==> src/rtl/mem_stage_if.sv <==
// Data-memory request/grant/response port between the MEM stage and the memory.
// The stage is the master. Address, data and strobes stay stable while a request waits for grant.
interface mem_stage_if;
  logic        req;
  logic        we;
  logic [63:0] addr;
  logic [63:0] wdata;
  logic [7:0]  wstrb;
  logic        gnt;
  logic        rvalid;
  logic [63:0] rdata;
  logic        err;

  modport master (
    output req, we, addr, wdata, wstrb,
    input  gnt, rvalid, rdata, err
  );

  modport slave (
    input  req, we, addr, wdata, wstrb,
    output gnt, rvalid, rdata, err
  );
endinterface

==> src/rtl/mem_stage.sv <==
// RV64 memory-access pipeline stage: issues loads and stores on the data-memory port,
// stalls upstream while an access is outstanding, and loads the writeback latches.
module mem_stage (
  input  logic        clk,
  input  logic        rst,
  input  logic        mem_v,
  input  logic [31:0] mem_ir,
  input  logic [63:0] mem_npc,
  input  logic [63:0] mem_alu_result,
  input  logic [63:0] mem_rfd,
  input  logic [63:0] mem_csrfd,
  input  logic        mem_exc,
  input  logic [63:0] mem_cause,
  input  logic        wb_squash,
  mem_stage_if.master dmem,
  output logic        mem_stall,
  output logic [4:0]  mem_drid,
  output logic [63:0] mem_ir_old,
  output logic        wb_v,
  output logic [31:0] wb_ir,
  output logic [63:0] wb_npc,
  output logic [63:0] wb_alu_result,
  output logic [63:0] wb_mem_result,
  output logic [63:0] wb_csrfd,
  output logic        wb_cs,
  output logic [63:0] wb_cause
);

  localparam logic [6:0] OP_LOAD  = 7'b0000011;
  localparam logic [6:0] OP_STORE = 7'b0100011;

  typedef enum logic [1:0] {
    S_IDLE,
    S_REQ,
    S_RESP
  } state_t;

  state_t state_reg, state_next;

  // ---------------------------------------------------------------- decode
  logic [6:0] opcode;
  logic [2:0] funct3;
  logic [2:0] offset;
  logic [5:0] sh;
  logic       is_load, is_store, is_mem;
  logic       f3_legal, aligned, live;

  assign opcode   = mem_ir[6:0];
  assign funct3   = mem_ir[14:12];
  assign offset   = mem_alu_result[2:0];
  assign sh       = {offset, 3'b000};
  assign is_load  = (opcode == OP_LOAD);
  assign is_store = (opcode == OP_STORE);
  assign is_mem   = mem_v && (is_load || is_store);
  assign f3_legal = is_load ? (funct3 != 3'b111) : (funct3[2] == 1'b0);

  always_comb begin
    aligned = 1'b1;
    case (funct3[1:0])
      2'd1:    aligned = (offset[0] == 1'b0);
      2'd2:    aligned = (offset[1:0] == 2'b00);
      2'd3:    aligned = (offset == 3'b000);
      default: aligned = 1'b1;
    endcase
  end

  assign live = is_mem && !mem_exc && !wb_squash && f3_legal && aligned;

  // ---------------------------------------------------------------- store lanes
  logic [3:0] n_bytes;
  logic [7:0] lane_strb;

  assign n_bytes = 4'd1 << funct3[1:0];

  generate
    for (genvar gi = 0; gi < 8; gi++) begin : g_lane
      assign lane_strb[gi] = (4'(gi) >= {1'b0, offset}) &&
                             (4'(gi) <  ({1'b0, offset} + n_bytes));
    end
  endgenerate

  // ---------------------------------------------------------------- load extract
  logic [63:0] r_shift;
  logic [63:0] load_data;

  assign r_shift = dmem.rdata >> sh;

  always_comb begin
    load_data = r_shift;
    case (funct3)
      3'b000:  load_data = {{56{r_shift[7]}},  r_shift[7:0]};
      3'b001:  load_data = {{48{r_shift[15]}}, r_shift[15:0]};
      3'b010:  load_data = {{32{r_shift[31]}}, r_shift[31:0]};
      3'b100:  load_data = {56'd0, r_shift[7:0]};
      3'b101:  load_data = {48'd0, r_shift[15:0]};
      3'b110:  load_data = {32'd0, r_shift[31:0]};
      default: load_data = r_shift;
    endcase
  end

  // ---------------------------------------------------------------- exceptions
  logic        exc_flag;
  logic [63:0] exc_cause;

  always_comb begin
    exc_flag  = 1'b0;
    exc_cause = 64'd0;
    if (mem_exc) begin
      exc_flag  = 1'b1;
      exc_cause = mem_cause;
    end else if (is_mem && !f3_legal) begin
      exc_flag  = 1'b1;
      exc_cause = 64'd2;
    end else if (is_mem && !aligned) begin
      exc_flag  = 1'b1;
      exc_cause = is_store ? 64'd6 : 64'd4;
    end else if (state_reg == S_RESP && dmem.rvalid && dmem.err) begin
      exc_flag  = 1'b1;
      exc_cause = is_store ? 64'd7 : 64'd5;
    end
  end

  // ---------------------------------------------------------------- FSM
  logic req_comb;
  logic stall_comb;

  always_ff @(posedge clk or posedge rst) begin
    if (rst) begin
      state_reg <= S_IDLE;
    end else begin
      state_reg <= state_next;
    end
  end

  always_comb begin
    state_next = state_reg;
    req_comb   = 1'b0;
    stall_comb = 1'b0;
    case (state_reg)
      S_IDLE: begin
        req_comb   = live;
        stall_comb = live;
        if (live) begin
          state_next = dmem.gnt ? S_RESP : S_REQ;
        end
      end
      S_REQ: begin
        stall_comb = 1'b1;
        if (wb_squash) begin
          state_next = S_IDLE;
        end else begin
          req_comb = 1'b1;
          if (dmem.gnt) begin
            state_next = S_RESP;
          end
        end
      end
      // Squash is ignored once granted: the response is consumed and retired.
      S_RESP: begin
        stall_comb = !dmem.rvalid;
        if (dmem.rvalid) begin
          state_next = S_IDLE;
        end
      end
      default: begin
        state_next = S_IDLE;
      end
    endcase
  end

  assign dmem.req   = req_comb && !rst;
  assign dmem.we    = is_store;
  assign dmem.addr  = {mem_alu_result[63:3], 3'b000};
  assign dmem.wdata = mem_rfd << sh;
  assign dmem.wstrb = lane_strb;

  assign mem_stall  = stall_comb;
  assign mem_drid   = mem_v ? mem_ir[11:7] : 5'd0;
  assign mem_ir_old = mem_v ? {32'd0, mem_ir} : 64'd0;

  // ---------------------------------------------------------------- writeback latches
  logic        wb_v_next,  wb_v_reg;
  logic [31:0] wb_ir_next, wb_ir_reg;
  logic [63:0] wb_npc_next, wb_npc_reg;
  logic [63:0] wb_alu_next, wb_alu_reg;
  logic [63:0] wb_memr_next, wb_memr_reg;
  logic [63:0] wb_csrfd_next, wb_csrfd_reg;
  logic        wb_cs_next, wb_cs_reg;
  logic [63:0] wb_cause_next, wb_cause_reg;

  always_comb begin
    wb_v_next     = mem_v && !stall_comb && !(wb_squash && state_reg != S_RESP);
    wb_ir_next    = 32'd0;
    wb_npc_next   = 64'd0;
    wb_alu_next   = 64'd0;
    wb_memr_next  = 64'd0;
    wb_csrfd_next = 64'd0;
    wb_cs_next    = 1'b0;
    wb_cause_next = 64'd0;
    if (wb_v_next) begin
      wb_ir_next    = mem_ir;
      wb_npc_next   = mem_npc;
      wb_alu_next   = mem_alu_result;
      wb_csrfd_next = mem_csrfd;
      wb_cs_next    = exc_flag;
      wb_cause_next = exc_cause;
      // Only a load that actually completed a memory transaction produces data.
      if (is_load && state_reg == S_RESP && !exc_flag) begin
        wb_memr_next = load_data;
      end
    end
  end

  always_ff @(posedge clk or posedge rst) begin
    if (rst) begin
      wb_v_reg     <= 1'b0;
      wb_ir_reg    <= 32'd0;
      wb_npc_reg   <= 64'd0;
      wb_alu_reg   <= 64'd0;
      wb_memr_reg  <= 64'd0;
      wb_csrfd_reg <= 64'd0;
      wb_cs_reg    <= 1'b0;
      wb_cause_reg <= 64'd0;
    end else begin
      wb_v_reg     <= wb_v_next;
      wb_ir_reg    <= wb_ir_next;
      wb_npc_reg   <= wb_npc_next;
      wb_alu_reg   <= wb_alu_next;
      wb_memr_reg  <= wb_memr_next;
      wb_csrfd_reg <= wb_csrfd_next;
      wb_cs_reg    <= wb_cs_next;
      wb_cause_reg <= wb_cause_next;
    end
  end

  assign wb_v          = wb_v_reg;
  assign wb_ir         = wb_ir_reg;
  assign wb_npc        = wb_npc_reg;
  assign wb_alu_result = wb_alu_reg;
  assign wb_mem_result = wb_memr_reg;
  assign wb_csrfd      = wb_csrfd_reg;
  assign wb_cs         = wb_cs_reg;
  assign wb_cause      = wb_cause_reg;

endmodule

==> src/flat_wrapper.sv <==
// flat-port wrapper written by rule: the top's interface ports become plain ports
module mem_stage_flat 
  (clk, rst, mem_v, mem_ir, mem_npc, mem_alu_result, mem_rfd, mem_csrfd, mem_exc, mem_cause, wb_squash, mem_stall, mem_drid, mem_ir_old, wb_v, wb_ir, wb_npc, wb_alu_result, wb_mem_result, wb_csrfd, wb_cs, wb_cause, dmem_req, dmem_we, dmem_addr, dmem_wdata, dmem_wstrb, dmem_gnt, dmem_rvalid, dmem_rdata, dmem_err);
  mem_stage_if dmem_i ();
  input  logic clk;
  input  logic rst;
  input  logic mem_v;
  input  logic [31:0] mem_ir;
  input  logic [63:0] mem_npc;
  input  logic [63:0] mem_alu_result;
  input  logic [63:0] mem_rfd;
  input  logic [63:0] mem_csrfd;
  input  logic mem_exc;
  input  logic [63:0] mem_cause;
  input  logic wb_squash;
  output logic mem_stall;
  output logic [4:0] mem_drid;
  output logic [63:0] mem_ir_old;
  output logic wb_v;
  output logic [31:0] wb_ir;
  output logic [63:0] wb_npc;
  output logic [63:0] wb_alu_result;
  output logic [63:0] wb_mem_result;
  output logic [63:0] wb_csrfd;
  output logic wb_cs;
  output logic [63:0] wb_cause;
  output wire logic [$bits(dmem_i.req)-1:0] dmem_req;
  output wire logic [$bits(dmem_i.we)-1:0] dmem_we;
  output wire logic [$bits(dmem_i.addr)-1:0] dmem_addr;
  output wire logic [$bits(dmem_i.wdata)-1:0] dmem_wdata;
  output wire logic [$bits(dmem_i.wstrb)-1:0] dmem_wstrb;
  input wire logic [$bits(dmem_i.gnt)-1:0] dmem_gnt;
  input wire logic [$bits(dmem_i.rvalid)-1:0] dmem_rvalid;
  input wire logic [$bits(dmem_i.rdata)-1:0] dmem_rdata;
  input wire logic [$bits(dmem_i.err)-1:0] dmem_err;
  assign dmem_req = dmem_i.req;
  assign dmem_we = dmem_i.we;
  assign dmem_addr = dmem_i.addr;
  assign dmem_wdata = dmem_i.wdata;
  assign dmem_wstrb = dmem_i.wstrb;
  assign dmem_i.gnt = dmem_gnt;
  assign dmem_i.rvalid = dmem_rvalid;
  assign dmem_i.rdata = dmem_rdata;
  assign dmem_i.err = dmem_err;
  mem_stage u_core (.clk(clk), .rst(rst), .mem_v(mem_v), .mem_ir(mem_ir), .mem_npc(mem_npc), .mem_alu_result(mem_alu_result), .mem_rfd(mem_rfd), .mem_csrfd(mem_csrfd), .mem_exc(mem_exc), .mem_cause(mem_cause), .wb_squash(wb_squash), .dmem(dmem_i), .mem_stall(mem_stall), .mem_drid(mem_drid), .mem_ir_old(mem_ir_old), .wb_v(wb_v), .wb_ir(wb_ir), .wb_npc(wb_npc), .wb_alu_result(wb_alu_result), .wb_mem_result(wb_mem_result), .wb_csrfd(wb_csrfd), .wb_cs(wb_cs), .wb_cause(wb_cause));
endmodule
==> config.mk <==
export PLATFORM = ihp-sg13g2
export DESIGN_NAME = mem_stage_flat
export DESIGN_NICKNAME = d
export VERILOG_FILES = /design/src/rtl/mem_stage_if.sv /design/src/rtl/mem_stage.sv /design/src/flat_wrapper.sv
export SDC_FILE = /design/constraint.sdc
export NUM_CORES = 1
export LEC_CHECK = 0
export ABC_AREA = 1
export BUFFER_PORTS_ARGS = -buffer_cell sg13g2_buf_2
export CAP_MARGIN = 20
export CORE_AREA = 18 18 315 318
export DETAILED_ROUTE_END_ITERATION = 16
export DIE_AREA = 0 0 333 336
export PLACE_DENSITY = 0.71
export SETUP_SLACK_MARGIN = 0.15
export SYNTH_ARGS = -nofsm -noshare
export SYNTH_HDL_FRONTEND = slang
export SYNTH_SLANG_ARGS = --single-unit
==> constraint.sdc <==
create_clock -name clk -period 6.8 [get_ports clk]
set_input_delay 0.34 -clock clk [delete_from_list [all_inputs] [get_ports clk]]
set_output_delay 0.34 -clock clk [all_outputs]
set_load 0.02 [all_outputs]
### Word level (Yosys, flattened, before mapping)

Index checks and enable logic that the tools add are counted.

| word-level totals | value |
|---|---|
| register bits | 356 |
| latch bits | 0 |
| RAM bits | 0 |
| ROM bits | 0 |
| output and inout bits | 562 |
| word-level logic and storage cells | 116 |
| memories | 0 |

| cells by class | value |
|---|---|
| $add $sub $neg | 1 |
| multipliers | 0 |
| divide/modulo/power cells | 0 |
| magnitude comparators | 15 |
| equality and inequality tests | 17 |
| shifts and indexed selects | 3 |
| multiplexer cells | 32 |
| bitwise operators | 2 |
| reduce and logical (&&, ||, !) cells | 37 |

Operator list:

| kind | number |
|---|---|
| $mux 64 | 10 |
| $pmux 64 s6 | 1 |
| $mux 32 | 2 |
| $shl 64x6->64 | 1 |
| $shr 64x6->64 | 1 |
| $logic_and 1x1->1 | 22 |
| $lt 3x4->1 const A | 4 |
| $mux 2 | 7 |
| $eq 3x3->1 const B | 3 |
| $ge 3x3->1 const A | 3 |
| $logic_not 1->1 | 9 |
| $lt 1x4->1 const A | 2 |
| $lt 2x4->1 const A | 2 |
| $eq 7x2->1 const B | 1 |
| $eq 7x6->1 const B | 1 |
| $mux 1 | 7 |
| $eq 2x2->1 const B | 3 |
| $ge 1x3->1 const A | 2 |
| $ge 2x3->1 const A | 2 |
| $logic_not 3->1 | 2 |
| $ne 3x3->1 const B | 2 |
| $pmux 1 s3 | 2 |
| $pmux 2 s3 | 1 |
| $mux 5 | 1 |
| 12 further kinds | 16 |

### Logic depth before layout (Yosys ltp)

Gate-level depths: netlist of the first run.

| depth | value |
|---|---|
| word-level depth | 12 |
| mapped depth | 14 |
| gate-level depth less buffers | 11 |

### Least setup slack after synthesis of the first run

Ideal clock, no wire load.

| timing | value |
|---|---|
| path type | in2out |
| start | input port mem_alu_result[0] |
| end | output port dmem_wdata[0] |
| arrival time | 1.357 ns |
| required time | 6.460 ns |
| path slack | 5.103 ns |
| stages | 8 |
| cells stage by stage | buf_8 buf_4 buf_2 buf_4 buf_2 nor2_1 inv_1 nor2b_1 |

| between the ends | value |
|---|---|
| word-level cells in the longest chain between the ends | 1 |

RTL lines:

| item | line | source |
|---|---|---|
| start: declaration | flat_wrapper.sv:10 | `input logic [63:0] mem_alu_result;` |
| $shl 64x6->64 | mem_stage.sv:174 | `assign dmem.wdata = mem_rfd << sh;` |
| end: declaration | flat_wrapper.sv:30 | `output wire logic [$bits(dmem_i.wdata)-1:0] dmem_wdata;` |

No other way between the ends.

### Final worst setup path of the first run

| timing | value |
|---|---|
| start | input port mem_ir[13] |
| end | register u_core.wb_alu_reg[32] (netlist: u_core.wb_alu_result[32]) |

| between the ends | value |
|---|---|
| word-level cells in the longest chain between the ends | 9 |

RTL lines:

| item | line | source |
|---|---|---|
| start: declaration | flat_wrapper.sv:8 | `input logic [31:0] mem_ir;` |
| $ne 3x3->1 | mem_stage.sv:55 | `assign f3_legal = is_load ? (funct3 != 3'b111) : (funct3[2] == 1'b0);` |
| $mux 1 | mem_stage.sv:55 |  |
| $logic_and 1x1->1 | mem_stage.sv:67 | `assign live = is_mem && !mem_exc && !wb_squash && f3_legal && aligned;` |
| $logic_and 1x1->1 * | mem_stage.sv:67 |  |
| $pmux 1 s3 * | mem_stage.sv:139 | `case (state_reg)` |
| $logic_not 1->1 * | mem_stage.sv:192 | `wb_v_next = mem_v && !stall_comb && !(wb_squash && state_reg != S_RESP);` |
| $logic_and 1x1->1 * (2 in a row) | mem_stage.sv:192 |  |
| $mux 64 * | mem_stage.sv:200 | `if (wb_v_next) begin` |
| named net u_core.wb_alu_next[32] | mem_stage.sv:185 | `logic [63:0] wb_alu_next, wb_alu_reg;` |
| end signal: assignment | mem_stage.sv:228 | `wb_alu_reg <= wb_alu_next;` |
| end: declaration | mem_stage.sv:185 |  |

The timed path passes the listed nets; every way through them passes the cells marked *.
A chain may end at the register's enable or synchronous reset.

==> out/metrics.cfg, run 1 <==
[run_status]
status=completed

[global_routing]
grt_pass1_vias=16200
antenna_found_initial=0
grt.overflow.total=0
grt_pass1_wl_microns=147000
grt_max_degree=9
grt_util_all_layers=0.122

[layout]
areaGrowthSynthToFinish_pct=33.1
nNetsFinal=3296
finish.utilization=0.467
final_cell_mix=buf_2 (950), dfrbpq_1 (356), nand2_1 (242)
final_area_sq_um=41400
n_antenna_cell=0
drive_gt1_frac=0.385
final_common_cell=buf_2

[power]
p_switching_mw=1.30
internal-power_mw=4.73
p_comb_frac=0.164
peakVddDrop_mv=1.94
p_leak_nw=3230
power_frac_seq=0.531
clockPowerShare=0.306
swShare=0.215
p_per_area_nw_per_um2=146

[synth]
netlist_area_sq_um=31100
synth.distinct_cells=33
synth_ff_type=dfrbpq_1
yosysWarningCount=1
yosysSeqAreaShare=0.561
avgSynthCellArea_sq_um=17.0
synth.top_cell.area_share=0.561
syn_inst=1833
synth_top_cells_by_area=dfrbpq_1 (56%), nor2b_1 (6.0%), nand2_1 (5.7%)
synth_seq_cells=356
yosys.area.top_type=dfrbpq_1

[clock_tree]
clkLatencyLatePin_ns=0.29
cts_setup_buffers=0
cts_buffer_depth=3
cts_sinks=356
cts-resized-gates=0
cts_tree=built
cts-root-buf=buf_16
htree_levels=3
cts.clk_slew.worst_paths_ns=0.02
cts_made_buffers=54
hold_buffers=0

[route]
vias_per_cell=5.63
vias=16200
routed_wl_microns=109000
drc=0
drtIter0Drc=1081
detail-route-antenna-nets=0
wl_per_cell_microns=38.0
drt_first_pass_iters=5

[floorplan]
die_area_sq_um=112000
chipHeight_microns=336
die_w_microns=333
core-area_sq_um=88600
initial_core_util=0.351
tap_cells=0
boundaryPins=986
rows=79

[sta]
rsz0062_at_grt=false
final.min_clock_period_ns=2.50
clock_skew_ns=0.0146
slew-limit-headroom=0.857
drv_fanout=0
fmax_mhz=399
setup-violations-final=0
hold_viol=0
tns_ns=0
slew_viol_final=0
fin_crit_sh=0.368
tightest_slew_ns=0.359
setup_slack_ns=4.30

[worst_setup_path]
cp_num_buf_inv=9
critical_path_class=in2reg
crit_path_start_kind=input pin
crit_path_end_kind=register
reg2reg_slack_ns=4.51
rr_worst_depth=13
crit_family=buffers and inverters
crit_chain=buf_2 > buf_1 > inv_1 > o21ai_1 > nand2_2 > nand3_1 > nand3_1 > buf_1 > buf_1 > buf_1 > buf_1 > buf_1 > buf_1 > nor2b_2
cp_max_fo=8
crit_path_frequent_cell=buf_1
critPathRequiredTime_ns=6.95
r2r_end=u_core.wb_alu_result[32]
cpMaxStageDelayCell=nand3_1
critical-path-max-stage-delay_ns=0.27
crit_arrival_ns=2.65
r2r_start=u_core.state_reg[1]

[worst_hold_path]
whs_path_depth=2
hp-class=in2reg
holdPathEnd=u_core.wb_csrfd[4]
min_from=mem_csrfd[4]

[place]
placed_cell_area_sq_um=38800
io_buffers=950
gp_congestion=0.671
dp_hpwl_microns=94100
place_ws_ns=4.00

[flow_run]
maxCapViolations=0

## metal layers
layer | track usage | up-vias | routed length [microns] | share of wire
Metal5 | 0 | - | 72 | 0.00066
Metal2 | 0.285 | 7706 | 53000 | 0.48
Metal1 | - | 8002 | - | -
Metal3 | 0.207 | 465 | 52400 | 0.48
Metal4 | 0.00237 | 8 | 3740 | 0.034
## stage by stage
step                      std cells  total power, mW  hold WS (ns)
final                          2875             6.04         0.202
after CTS                      2875             6.03         0.131
after global routing           2875             6.19        0.0851
after detailed placement       2816             4.20         0.438
after global placement         2816             4.19         0.430
after floorplan                1867             3.89         0.388
## worst reg2reg max path, delay by kind of cell, from the launching register on
kind | cells | stage delay (ns)
buffers and inverters | 8 | 1.46
and+or+nand+nor | 4 | 0.47
DFF | 1 | 0.18
AOI/OAI and AO/OA | 1 | 0.08
## power groups by stage
stage	combinational [mW]	sequential, mW	clock [mW]
floorplan	0.482	3.41	0
global placement	0.976	3.22	0
detailed placement	0.977	3.22	0
CTS	0.983	3.20	1.85
global route	1.06	3.21	1.92
finish	0.988	3.20	1.84
## worst max-delay path by stage
| stage | start | endpoint | slack [ns] | cells past startpoint |
|---|---|---|---|---|
| 3_5_place_dp | mem_ir[3] | u_core.wb_alu_result[42] | 4.00 | 15 |
| 4_1_cts | mem_ir[3] | u_core.wb_alu_result[42] | 4.31 | 15 |
| 6_report | mem_ir[13] | u_core.wb_alu_result[32] | 4.30 | 14 |
| 2_1_floorplan | rst | u_core.state_reg[0] | 0.26 | 1 |
| 3_3_place_gp | mem_ir[3] | u_core.wb_alu_result[38] | 4.06 | 15 |
| 5_1_grt | mem_ir[3] | u_core.wb_alu_result[32] | 4.15 | 15 |
## Yosys cell counts (2+ instances only)
| master | number |
|---|---|
| a21o_1 | 3 |
| a21oi_1 | 70 |
| a221oi_1 | 2 |
| a22oi_1 | 30 |
| and2_1 | 9 |
| buf_1 | 142 |
| buf_16 | 8 |
| buf_2 | 16 |
| buf_4 | 16 |
| buf_8 | 44 |
| dfrbpq_1 | 356 |
| inv_1 | 164 |
| inv_2 | 5 |
| inv_4 | 3 |
| mux2_1 | 26 |
| nand2_1 | 242 |
| nand2_2 | 10 |
| nand2b_1 | 34 |
| nand3_1 | 56 |
| nand3b_1 | 3 |
| nor2_1 | 81 |
| nor2_2 | 17 |
| nor2b_1 | 206 |
| nor2b_2 | 49 |
| nor3_1 | 125 |
| nor3_2 | 12 |
| nor4_1 | 2 |
| o21ai_1 | 94 |
| xnor2_1 | 4 |
## cell families after synthesis
kind of cell / count (synthesis) / synth area share
simple gates: 848 / 0.239
buf+inv: 398 / 0.121
flops: 356 / 0.561
compound gates: 200 / 0.0610
mux: 26 / 0.0152
xor+xnor: 4 / 0.00187
other cells: 1 / 0.000233
## area by class of cell
class                   count  area, sq um
flip-flops and latches    356        17400
clock inverters             2         14.5
multi-input cells        1078         9870
repair buffers           1175        10300
inverters                 172          962
fillers                  5269        47200
tie cells                  35          254
clock buffers              57         2590
No activity file was read; power rests on OpenSTA's default activity.
==> run 2, diff against run 1 <==
--- a/config.mk
+++ b/config.mk
@@ -5,13 +5,13 @@
 export SDC_FILE = /design/constraint.sdc
 export NUM_CORES = 1
 export LEC_CHECK = 0
-export ABC_AREA = 1
+export ABC_AREA = 0
 export BUFFER_PORTS_ARGS = -buffer_cell sg13g2_buf_2
 export CAP_MARGIN = 20
-export CORE_AREA = 18 18 315 318
+export CORE_AREA = 18 18 322 325
 export DETAILED_ROUTE_END_ITERATION = 16
-export DIE_AREA = 0 0 333 336
-export PLACE_DENSITY = 0.71
+export DIE_AREA = 0 0 340 343
+export PLACE_DENSITY = 0.65
 export SETUP_SLACK_MARGIN = 0.15
 export SYNTH_ARGS = -nofsm -noshare
 export SYNTH_HDL_FRONTEND = slang
==> constraint.sdc (replaced) <==
create_clock -name clk -period 2.4 [get_ports clk]
set_input_delay 0.12 -clock clk [delete_from_list [all_inputs] [get_ports clk]]
set_output_delay 0.12 -clock clk [all_outputs]
set_load 0.02 [all_outputs]
==> run 2 against run 1 <==
Clock skew grew 0.019 ns. Synthesized cell count shrank 17%. Utilization grew 3.0 points. Largest cell class unchanged. Highest routed layer unchanged.
==> out/metrics.cfg, run 2 <==
[synth]
yosysWarningCount=1  ; unchanged
yosys.area.top_type=dfrbpq_1
yosys-top-cells-count=dfrbpq_1 (356), and2_1 (352), buf_1 (141)
synth_ff_type=dfrbpq_1
yosysSeqAreaShare=0.571  ; +0.00967
synth_seq_cells=356  ; unchanged
synth_comb_area_leader=simple AND/OR/NAND/NOR gates
syn_inst=1515  ; -17%
yosys-mux-area-fraction=0.0942  ; +0.0791
netlist_area_sq_um=30600  ; -1.7%
synth-compound-area-share=0.0734  ; +0.0124
synth.most_common_cell=dfrbpq_1
yosys.area_share.simple=0.169  ; -0.0707
synth.top_cell.area_share=0.571  ; +0.00967
avgSynthCellArea_sq_um=20.2  ; +19%
synth_top_cells_by_area=dfrbpq_1 (57%), and2_1 (10%), mux2_1 (4.8%)
synth.distinct_cells=36  ; +9.1%
synth_xor_area_frac=0.000475  ; -0.00139

[sta]
rsz0062_at_grt=false
tightest_slew_ns=0.389  ; +0.0297 ns
slew_viol_final=0  ; unchanged
hold_viol=0  ; unchanged
final.min_clock_period_ns=1.80
tns_ns=0  ; unchanged
setup-violations-final=0  ; unchanged
fin_crit_sh=0.748
slew-limit-headroom=0.845  ; -0.0118
clock_skew_ns=0.0339  ; +0.0193 ns
fmax_mhz=557
drv_fanout=0  ; unchanged

[route]
wl_per_cell_microns=46.0  ; +21%
vias_per_cell=6.16  ; +9.4%
drtIter0Drc=1463  ; +35%
vias=17500  ; +8.2%
detail-route-antenna-nets=0  ; unchanged
dr_wl_metal3_microns=60400  ; +15%
drc=0  ; unchanged
metal4RoutedLength_microns=7290  ; +95%
routed_wl_microns=131000  ; +20%
drt_first_pass_iters=5  ; unchanged
wl_metal2_microns=62200  ; +18%

[worst_setup_path]
crit_end=dmem_wdata[59]
startpoint=mem_alu_result[1]
crit_chain=buf_2 > buf_1 > buf_1 > buf_1 > buf_1 > mux2_1 > mux2_1 > mux2_1 > buf_2
cpMaxStageDelayCell=buf_1
crit_path_start_kind=input pin
crit_family=buffers and inverters
reg2reg_slack_ns=0.70  ; -3.81 ns
cp_num_buf_inv=6  ; -3
critical-path-max-stage-delay_ns=0.25  ; -0.02 ns
crit_arrival_ns=1.68  ; -0.97 ns
cp_max_fo=8  ; unchanged
r2r_start=u_core.state_reg[1]
cp.depth=9  ; -5
critPathRequiredTime_ns=2.28  ; -4.67 ns
critical_path_class=in2out
rr_worst_depth=7  ; -6
crit_path_end_kind=output port
crit_path_frequent_cell=buf_1
r2r_end=u_core.wb_mem_result[63]

[run_status]
status=completed

[layout]
finish.utilization=0.497  ; +0.0297
areaGrowthSynthToFinish_pct=49.1
final_common_cell=buf_2
drive_gt1_frac=0.373  ; -0.0123
nNetsFinal=3263  ; -1.0%
final_cell_mix=buf_2 (960), dfrbpq_1 (356), and2_1 (352)

[clock_tree]
cts_sinks=356  ; unchanged
cts_buffer_depth=3  ; unchanged
cts-root-buf=buf_16
cts_tree=built
htree_levels=3  ; unchanged
cts_made_buffers=54  ; unchanged
clkLatencyLatePin_ns=0.31  ; +0.02 ns
cts.clk_slew.worst_paths_ns=0.02  ; about the same

[global_routing]
grt.overflow.total=0  ; unchanged
grt_max_degree=9  ; unchanged
antenna_found_initial=2  ; +2
grt_pass1_vias=17600  ; +8.4%
grt_util_all_layers=0.136  ; +0.0144
grt_pass1_wl_microns=171000  ; +16%

[flow_run]
maxCapViolations=0  ; unchanged

[floorplan]
chipHeight_microns=343  ; +2.1%
core-area_sq_um=91700  ; +3.6%
tap_cells=0  ; unchanged
die_w_microns=340  ; +2.1%
boundaryPins=986  ; unchanged
die_area_sq_um=117000  ; +4.2%
initial_core_util=0.333  ; -0.0178
rows=80  ; +1.3%

[power]
p_leak_nw=3340  ; +3.4%
p_per_area_nw_per_um2=343  ; +140%
peakVddDrop_mv=6.71  ; +250%

[place]
dp_hpwl_microns=98100  ; +4.3%
gp_congestion=0.707  ; +5.4%
io_buffers=950  ; unchanged

[worst_hold_path]
hp-class=in2reg
min_from=mem_ir[14]

==> run 2: cell count changes in the layout (fill, tap and decap cells not counted), sizes merged, moves of 37 or more <==
cell	delta
nand3	-42
nor2b	-247
nor3	-127
nor2	-48
and2	+343
nand2	-140
inv	-162
mux2	+55
mux4	+37
dlygate4sd3	+284
o21ai	-39
==> run 2: power breakdown <==
part           total, mW  internal, mW  switching (mW)
Combinational       2.01         0.935            1.07
Clock               5.34          3.46            1.88
Sequential          8.28          8.23          0.0502
==> run 2: per-stage QoR <==
step	cell area [sq um]	power, mW	instances	hold slack, ns	setup WS, ns
final	45600	15.6	2842	0.0615	0.604
after global placement	38300	9.94	2499	0.252	0.540
after detailed placement	38300	9.95	2499	0.252	0.481
after CTS	45500	15.5	2834	0.00286	0.616
after global routing	45600	16.0	2842	-0.0982	0.434
after floorplan	30800	9.28	1549	0.178	0.529
==> run 2: timing repair <==
action	4_1_cts	5_1_grt
resized for setup	0	0
setup buffers	0	0
hold endpoints to repair	278	7
hold buffers	277	7
==> run 2: layer usage <==
metal,GRT usage,up-vias,share of wire
Metal1,-,7880,-
Metal2,0.310,8711,0.48
Metal3,0.228,862,0.46
Metal4,0.0130,47,0.056
Metal5,0.00235,-,0.0068
==> run 2: worst min-delay path by stage <==
stage                                     endpoint  slack (ns)  cells after the start
final                             u_core.wb_ir[14]        0.06                      2
after global routing              u_core.wb_ir[14]        -0.1                      2
after CTS                 u_core.wb_alu_result[43]       0.003                      2
after detailed placement       u_core.state_reg[0]        0.25                      2
after global placement         u_core.state_reg[0]        0.25                      2
after floorplan                u_core.state_reg[0]        0.18                      1
==> run 2: kinds of logic after synthesis <==
logic type / after synthesis
compound gates: 214
xor+xnor: 1
buf+inv: 231
flops: 356
mux: 118
other cells: 1
simple gates: 594
==> run 2: area by class of cell <==
cell class / count / area [sq um]
antenna: 1 / 5.44
clock buffer: 57 / 2590
clock inverter: 1 / 10.9
fill: 4872 / 46200
inverter: 11 / 79.8
multi-input combinational: 927 / 10300
sequential: 356 / 17400
tie: 35 / 254
timing repair buffer: 1454 / 14900
==> run 3, diff against run 2 <==
--- a/config.mk
+++ b/config.mk
@@ -5,13 +5,13 @@
 export SDC_FILE = /design/constraint.sdc
 export NUM_CORES = 1
 export LEC_CHECK = 0
-export ABC_AREA = 0
+export ABC_AREA = 1
 export BUFFER_PORTS_ARGS = -buffer_cell sg13g2_buf_2
 export CAP_MARGIN = 20
-export CORE_AREA = 18 18 322 325
+export CORE_AREA = 18 18 315 318
 export DETAILED_ROUTE_END_ITERATION = 16
-export DIE_AREA = 0 0 340 343
-export PLACE_DENSITY = 0.65
+export DIE_AREA = 0 0 333 336
+export PLACE_DENSITY = 0.68
 export SETUP_SLACK_MARGIN = 0.15
 export SYNTH_ARGS = -nofsm -noshare
 export SYNTH_HDL_FRONTEND = slang
==> constraint.sdc (replaced) <==
create_clock -name clk -period 1.7 [get_ports clk]
set_input_delay 0.085 -clock clk [delete_from_list [all_inputs] [get_ports clk]]
set_output_delay 0.085 -clock clk [all_outputs]
set_load 0.02 [all_outputs]
==> run 3 against run 2 <==
Die area down 4.1%. Sequential share of layout area down 0.94 points. Utilization up 3.1 points. Via count up 10%. Critical endpoint is now u_core.wb_alu_result[7]. Highest routed layer unchanged.
==> out/metrics.cfg, run 3 (synthesized netlist as in run 1, its figures left out) <==
[route]
vias_per_cell=6.00  ; -2.5%
vias=19200  ; +10%
detail-route-antenna-nets=0  ; unchanged
routed_wl_microns=132000  ; +0.65%
drc=0  ; unchanged
drtIter0Drc=1793  ; +23%
drt_first_pass_iters=5  ; unchanged
wl_per_cell_microns=41.1  ; -11%

[floorplan]
boundaryPins=986  ; unchanged
chipHeight_microns=336  ; -2.0%
die_area_sq_um=112000  ; -4.1%
rows=79  ; -1.3%
initial_core_util=0.351  ; +0.0178
die_w_microns=333  ; -2.1%
core-area_sq_um=88600  ; -3.4%
tap_cells=0  ; unchanged

[clock_tree]
clkLatencyLatePin_ns=0.29  ; -0.02 ns
htree_levels=3  ; unchanged
cts_tree=built
cts_sinks=356  ; unchanged
cts.clk_slew.worst_paths_ns=0.03  ; about the same
cts_buffer_depth=3  ; unchanged
cts_made_buffers=54  ; unchanged
cts-root-buf=buf_16

[power]
p_per_area_nw_per_um2=541  ; +58%
power_frac_seq=0.510  ; -0.020
p_comb_frac=0.190  ; +0.062
swShare=0.229  ; +0.0364
peakVddDrop_mv=12.3  ; +84%
p_switching_mw=5.78  ; +92%
internal-power_mw=19.5  ; +54%
p_leak_nw=3080  ; -7.8%
clockPowerShare=0.300  ; -0.042

[worst_setup_path]
crit_path_end_kind=register
reg2reg_slack_ns=0.22  ; -0.48 ns
critical_path_class=reg2reg
cp_max_fo=8  ; unchanged
crit_path_start_kind=register
crit_arrival_ns=1.63  ; -0.05 ns
rr_worst_depth=12  ; +5
critPathRequiredTime_ns=1.85  ; -0.43 ns
r2r_end=u_core.wb_alu_result[7]
r2r_start=u_core.state_reg[1]

[sta]
final.min_clock_period_ns=1.48
slew-limit-headroom=0.866  ; +0.0210
setup-violations-final=0  ; unchanged
fin_crit_sh=0.872
hold_viol=0  ; unchanged
tns_ns=0  ; unchanged
slew_viol_final=0  ; unchanged
rsz0062_at_grt=true
fmax_mhz=674
whs_ns=0.0491  ; -0.0124 ns
clock_skew_ns=0.0170  ; -0.0169 ns
drv_fanout=0  ; unchanged
tightest_slew_ns=0.336  ; -0.0525 ns

[layout]
areaGrowthSynthToFinish_pct=50.3
seqCellArea_sq_um=17400  ; unchanged
final_common_cell=buf_2
multi_input_area_sq_um=9880  ; -4.0%
n_antenna_cell=0  ; -1
final_cell_mix=buf_2 (992), dfrbpq_1 (356), dlygate4sd3_1 (280)
finish.utilization=0.527  ; +0.0306
final_area_sq_um=46700  ; +2.5%
nNetsFinal=3626  ; +11%
drive_gt1_frac=0.366  ; -0.00708
fillers=4593  ; -5.7%

[worst_hold_path]
hp-class=in2reg
holdPathEnd=u_core.wb_ir[5]
whs_path_depth=3  ; +1
min_from=mem_ir[5]

[flow_run]
maxCapViolations=0  ; unchanged

[global_routing]
antenna_found_initial=0  ; -2
grt_util_all_layers=0.147  ; +0.0106
grt_pass1_vias=18800  ; +7.3%
grt.overflow.total=0  ; unchanged
grt_max_degree=9  ; unchanged
grt_pass1_wl_microns=178000  ; +4.0%

[place]
gp_congestion=0.699  ; -1.0%
dp_hpwl_microns=99700  ; +1.6%
io_buffers=950  ; unchanged
placed_cell_area_sq_um=39500  ; +3.0%

[run_status]
status=completed

## run 3: area by class of cell
| class | count | share of cell area |
|---|---|---|
| Sequential cell | 356 | 0.373 |
| Timing Repair Buffer | 1505 | 0.333 |
| Multi-Input combinational cell | 1078 | 0.211 |
| Clock buffer | 58 | 0.0558 |
| Inverter | 172 | 0.0209 |
| Tie cell | 35 | 0.00544 |
| Clock inverter | 1 | 0.000117 |
## run 3: critical path, cell delays in order, from the launching register on
cell and delay, ns:
dfrbpq_1 0.17, inv_1 0.06, nor2_1 0.07, inv_1 0.06, nor2_1 0.06, a21oi_1 0.11, nand3_1 0.16, buf_8 0.13
buf_16 0.08, buf_2 0.09, buf_2 0.08, buf_1 0.15, nor2b_1 0.12
## run 3: worst max-delay path by stage
stage                                    from                       end  slack, ns
final                     u_core.state_reg[1]   u_core.wb_alu_result[7]       0.22
after global routing      u_core.state_reg[1]  u_core.wb_mem_result[48]       0.15
after CTS                   mem_alu_result[0]            dmem_wdata[60]       0.16
after detailed placement            mem_ir[2]         u_core.wb_npc[11]       0.01
after global placement              mem_ir[2]   u_core.wb_mem_result[7]       0.03
after floorplan             mem_alu_result[0]             dmem_wdata[0]       0.51
## run 3: timing repair
action / in CTS / in global routing
pin swaps: 1 / 2
endpoints found under the setup margin: 2 / 44
setup buffers: 1 / 3
gates resized for setup: 1 / 10
hold endpoints to repair: 281 / 0
hold buffers: 280 / 0
## run 3: per-stage QoR
step / worst slack [ns] / instances / total power [mW]
final: 0.217 / 3205 / 25.3
after global placement: 0.0333 / 2861 / 17.0
after detailed placement: 0.0115 / 2862 / 17.1
after floorplan: 0.513 / 1867 / 15.4
after CTS: 0.162 / 3202 / 24.9
after global routing: 0.145 / 3205 / 25.8
## run 3: power by group through the flow
stage / Combinational, mW / Clock [mW] / Sequential (mW)
6_report: 4.81 / 7.57 / 12.9
5_1_grt: 5.05 / 7.84 / 12.9
3_3_place_gp: 4.11 / 0 / 12.9
3_5_place_dp: 4.16 / 0 / 12.9
2_1_floorplan: 1.93 / 0 / 13.4
4_1_cts: 4.62 / 7.47 / 12.8
## run 3: layer usage
| layer | vias up | routed length, microns | global-route usage |
|---|---|---|---|
| Metal4 | 46 | 8580 | 0.0146 |
| Metal1 | 8682 | - | - |
| Metal3 | 1061 | 60300 | 0.239 |
| Metal5 | - | 546 | 0.000152 |
| Metal2 | 9454 | 62200 | 0.345 |
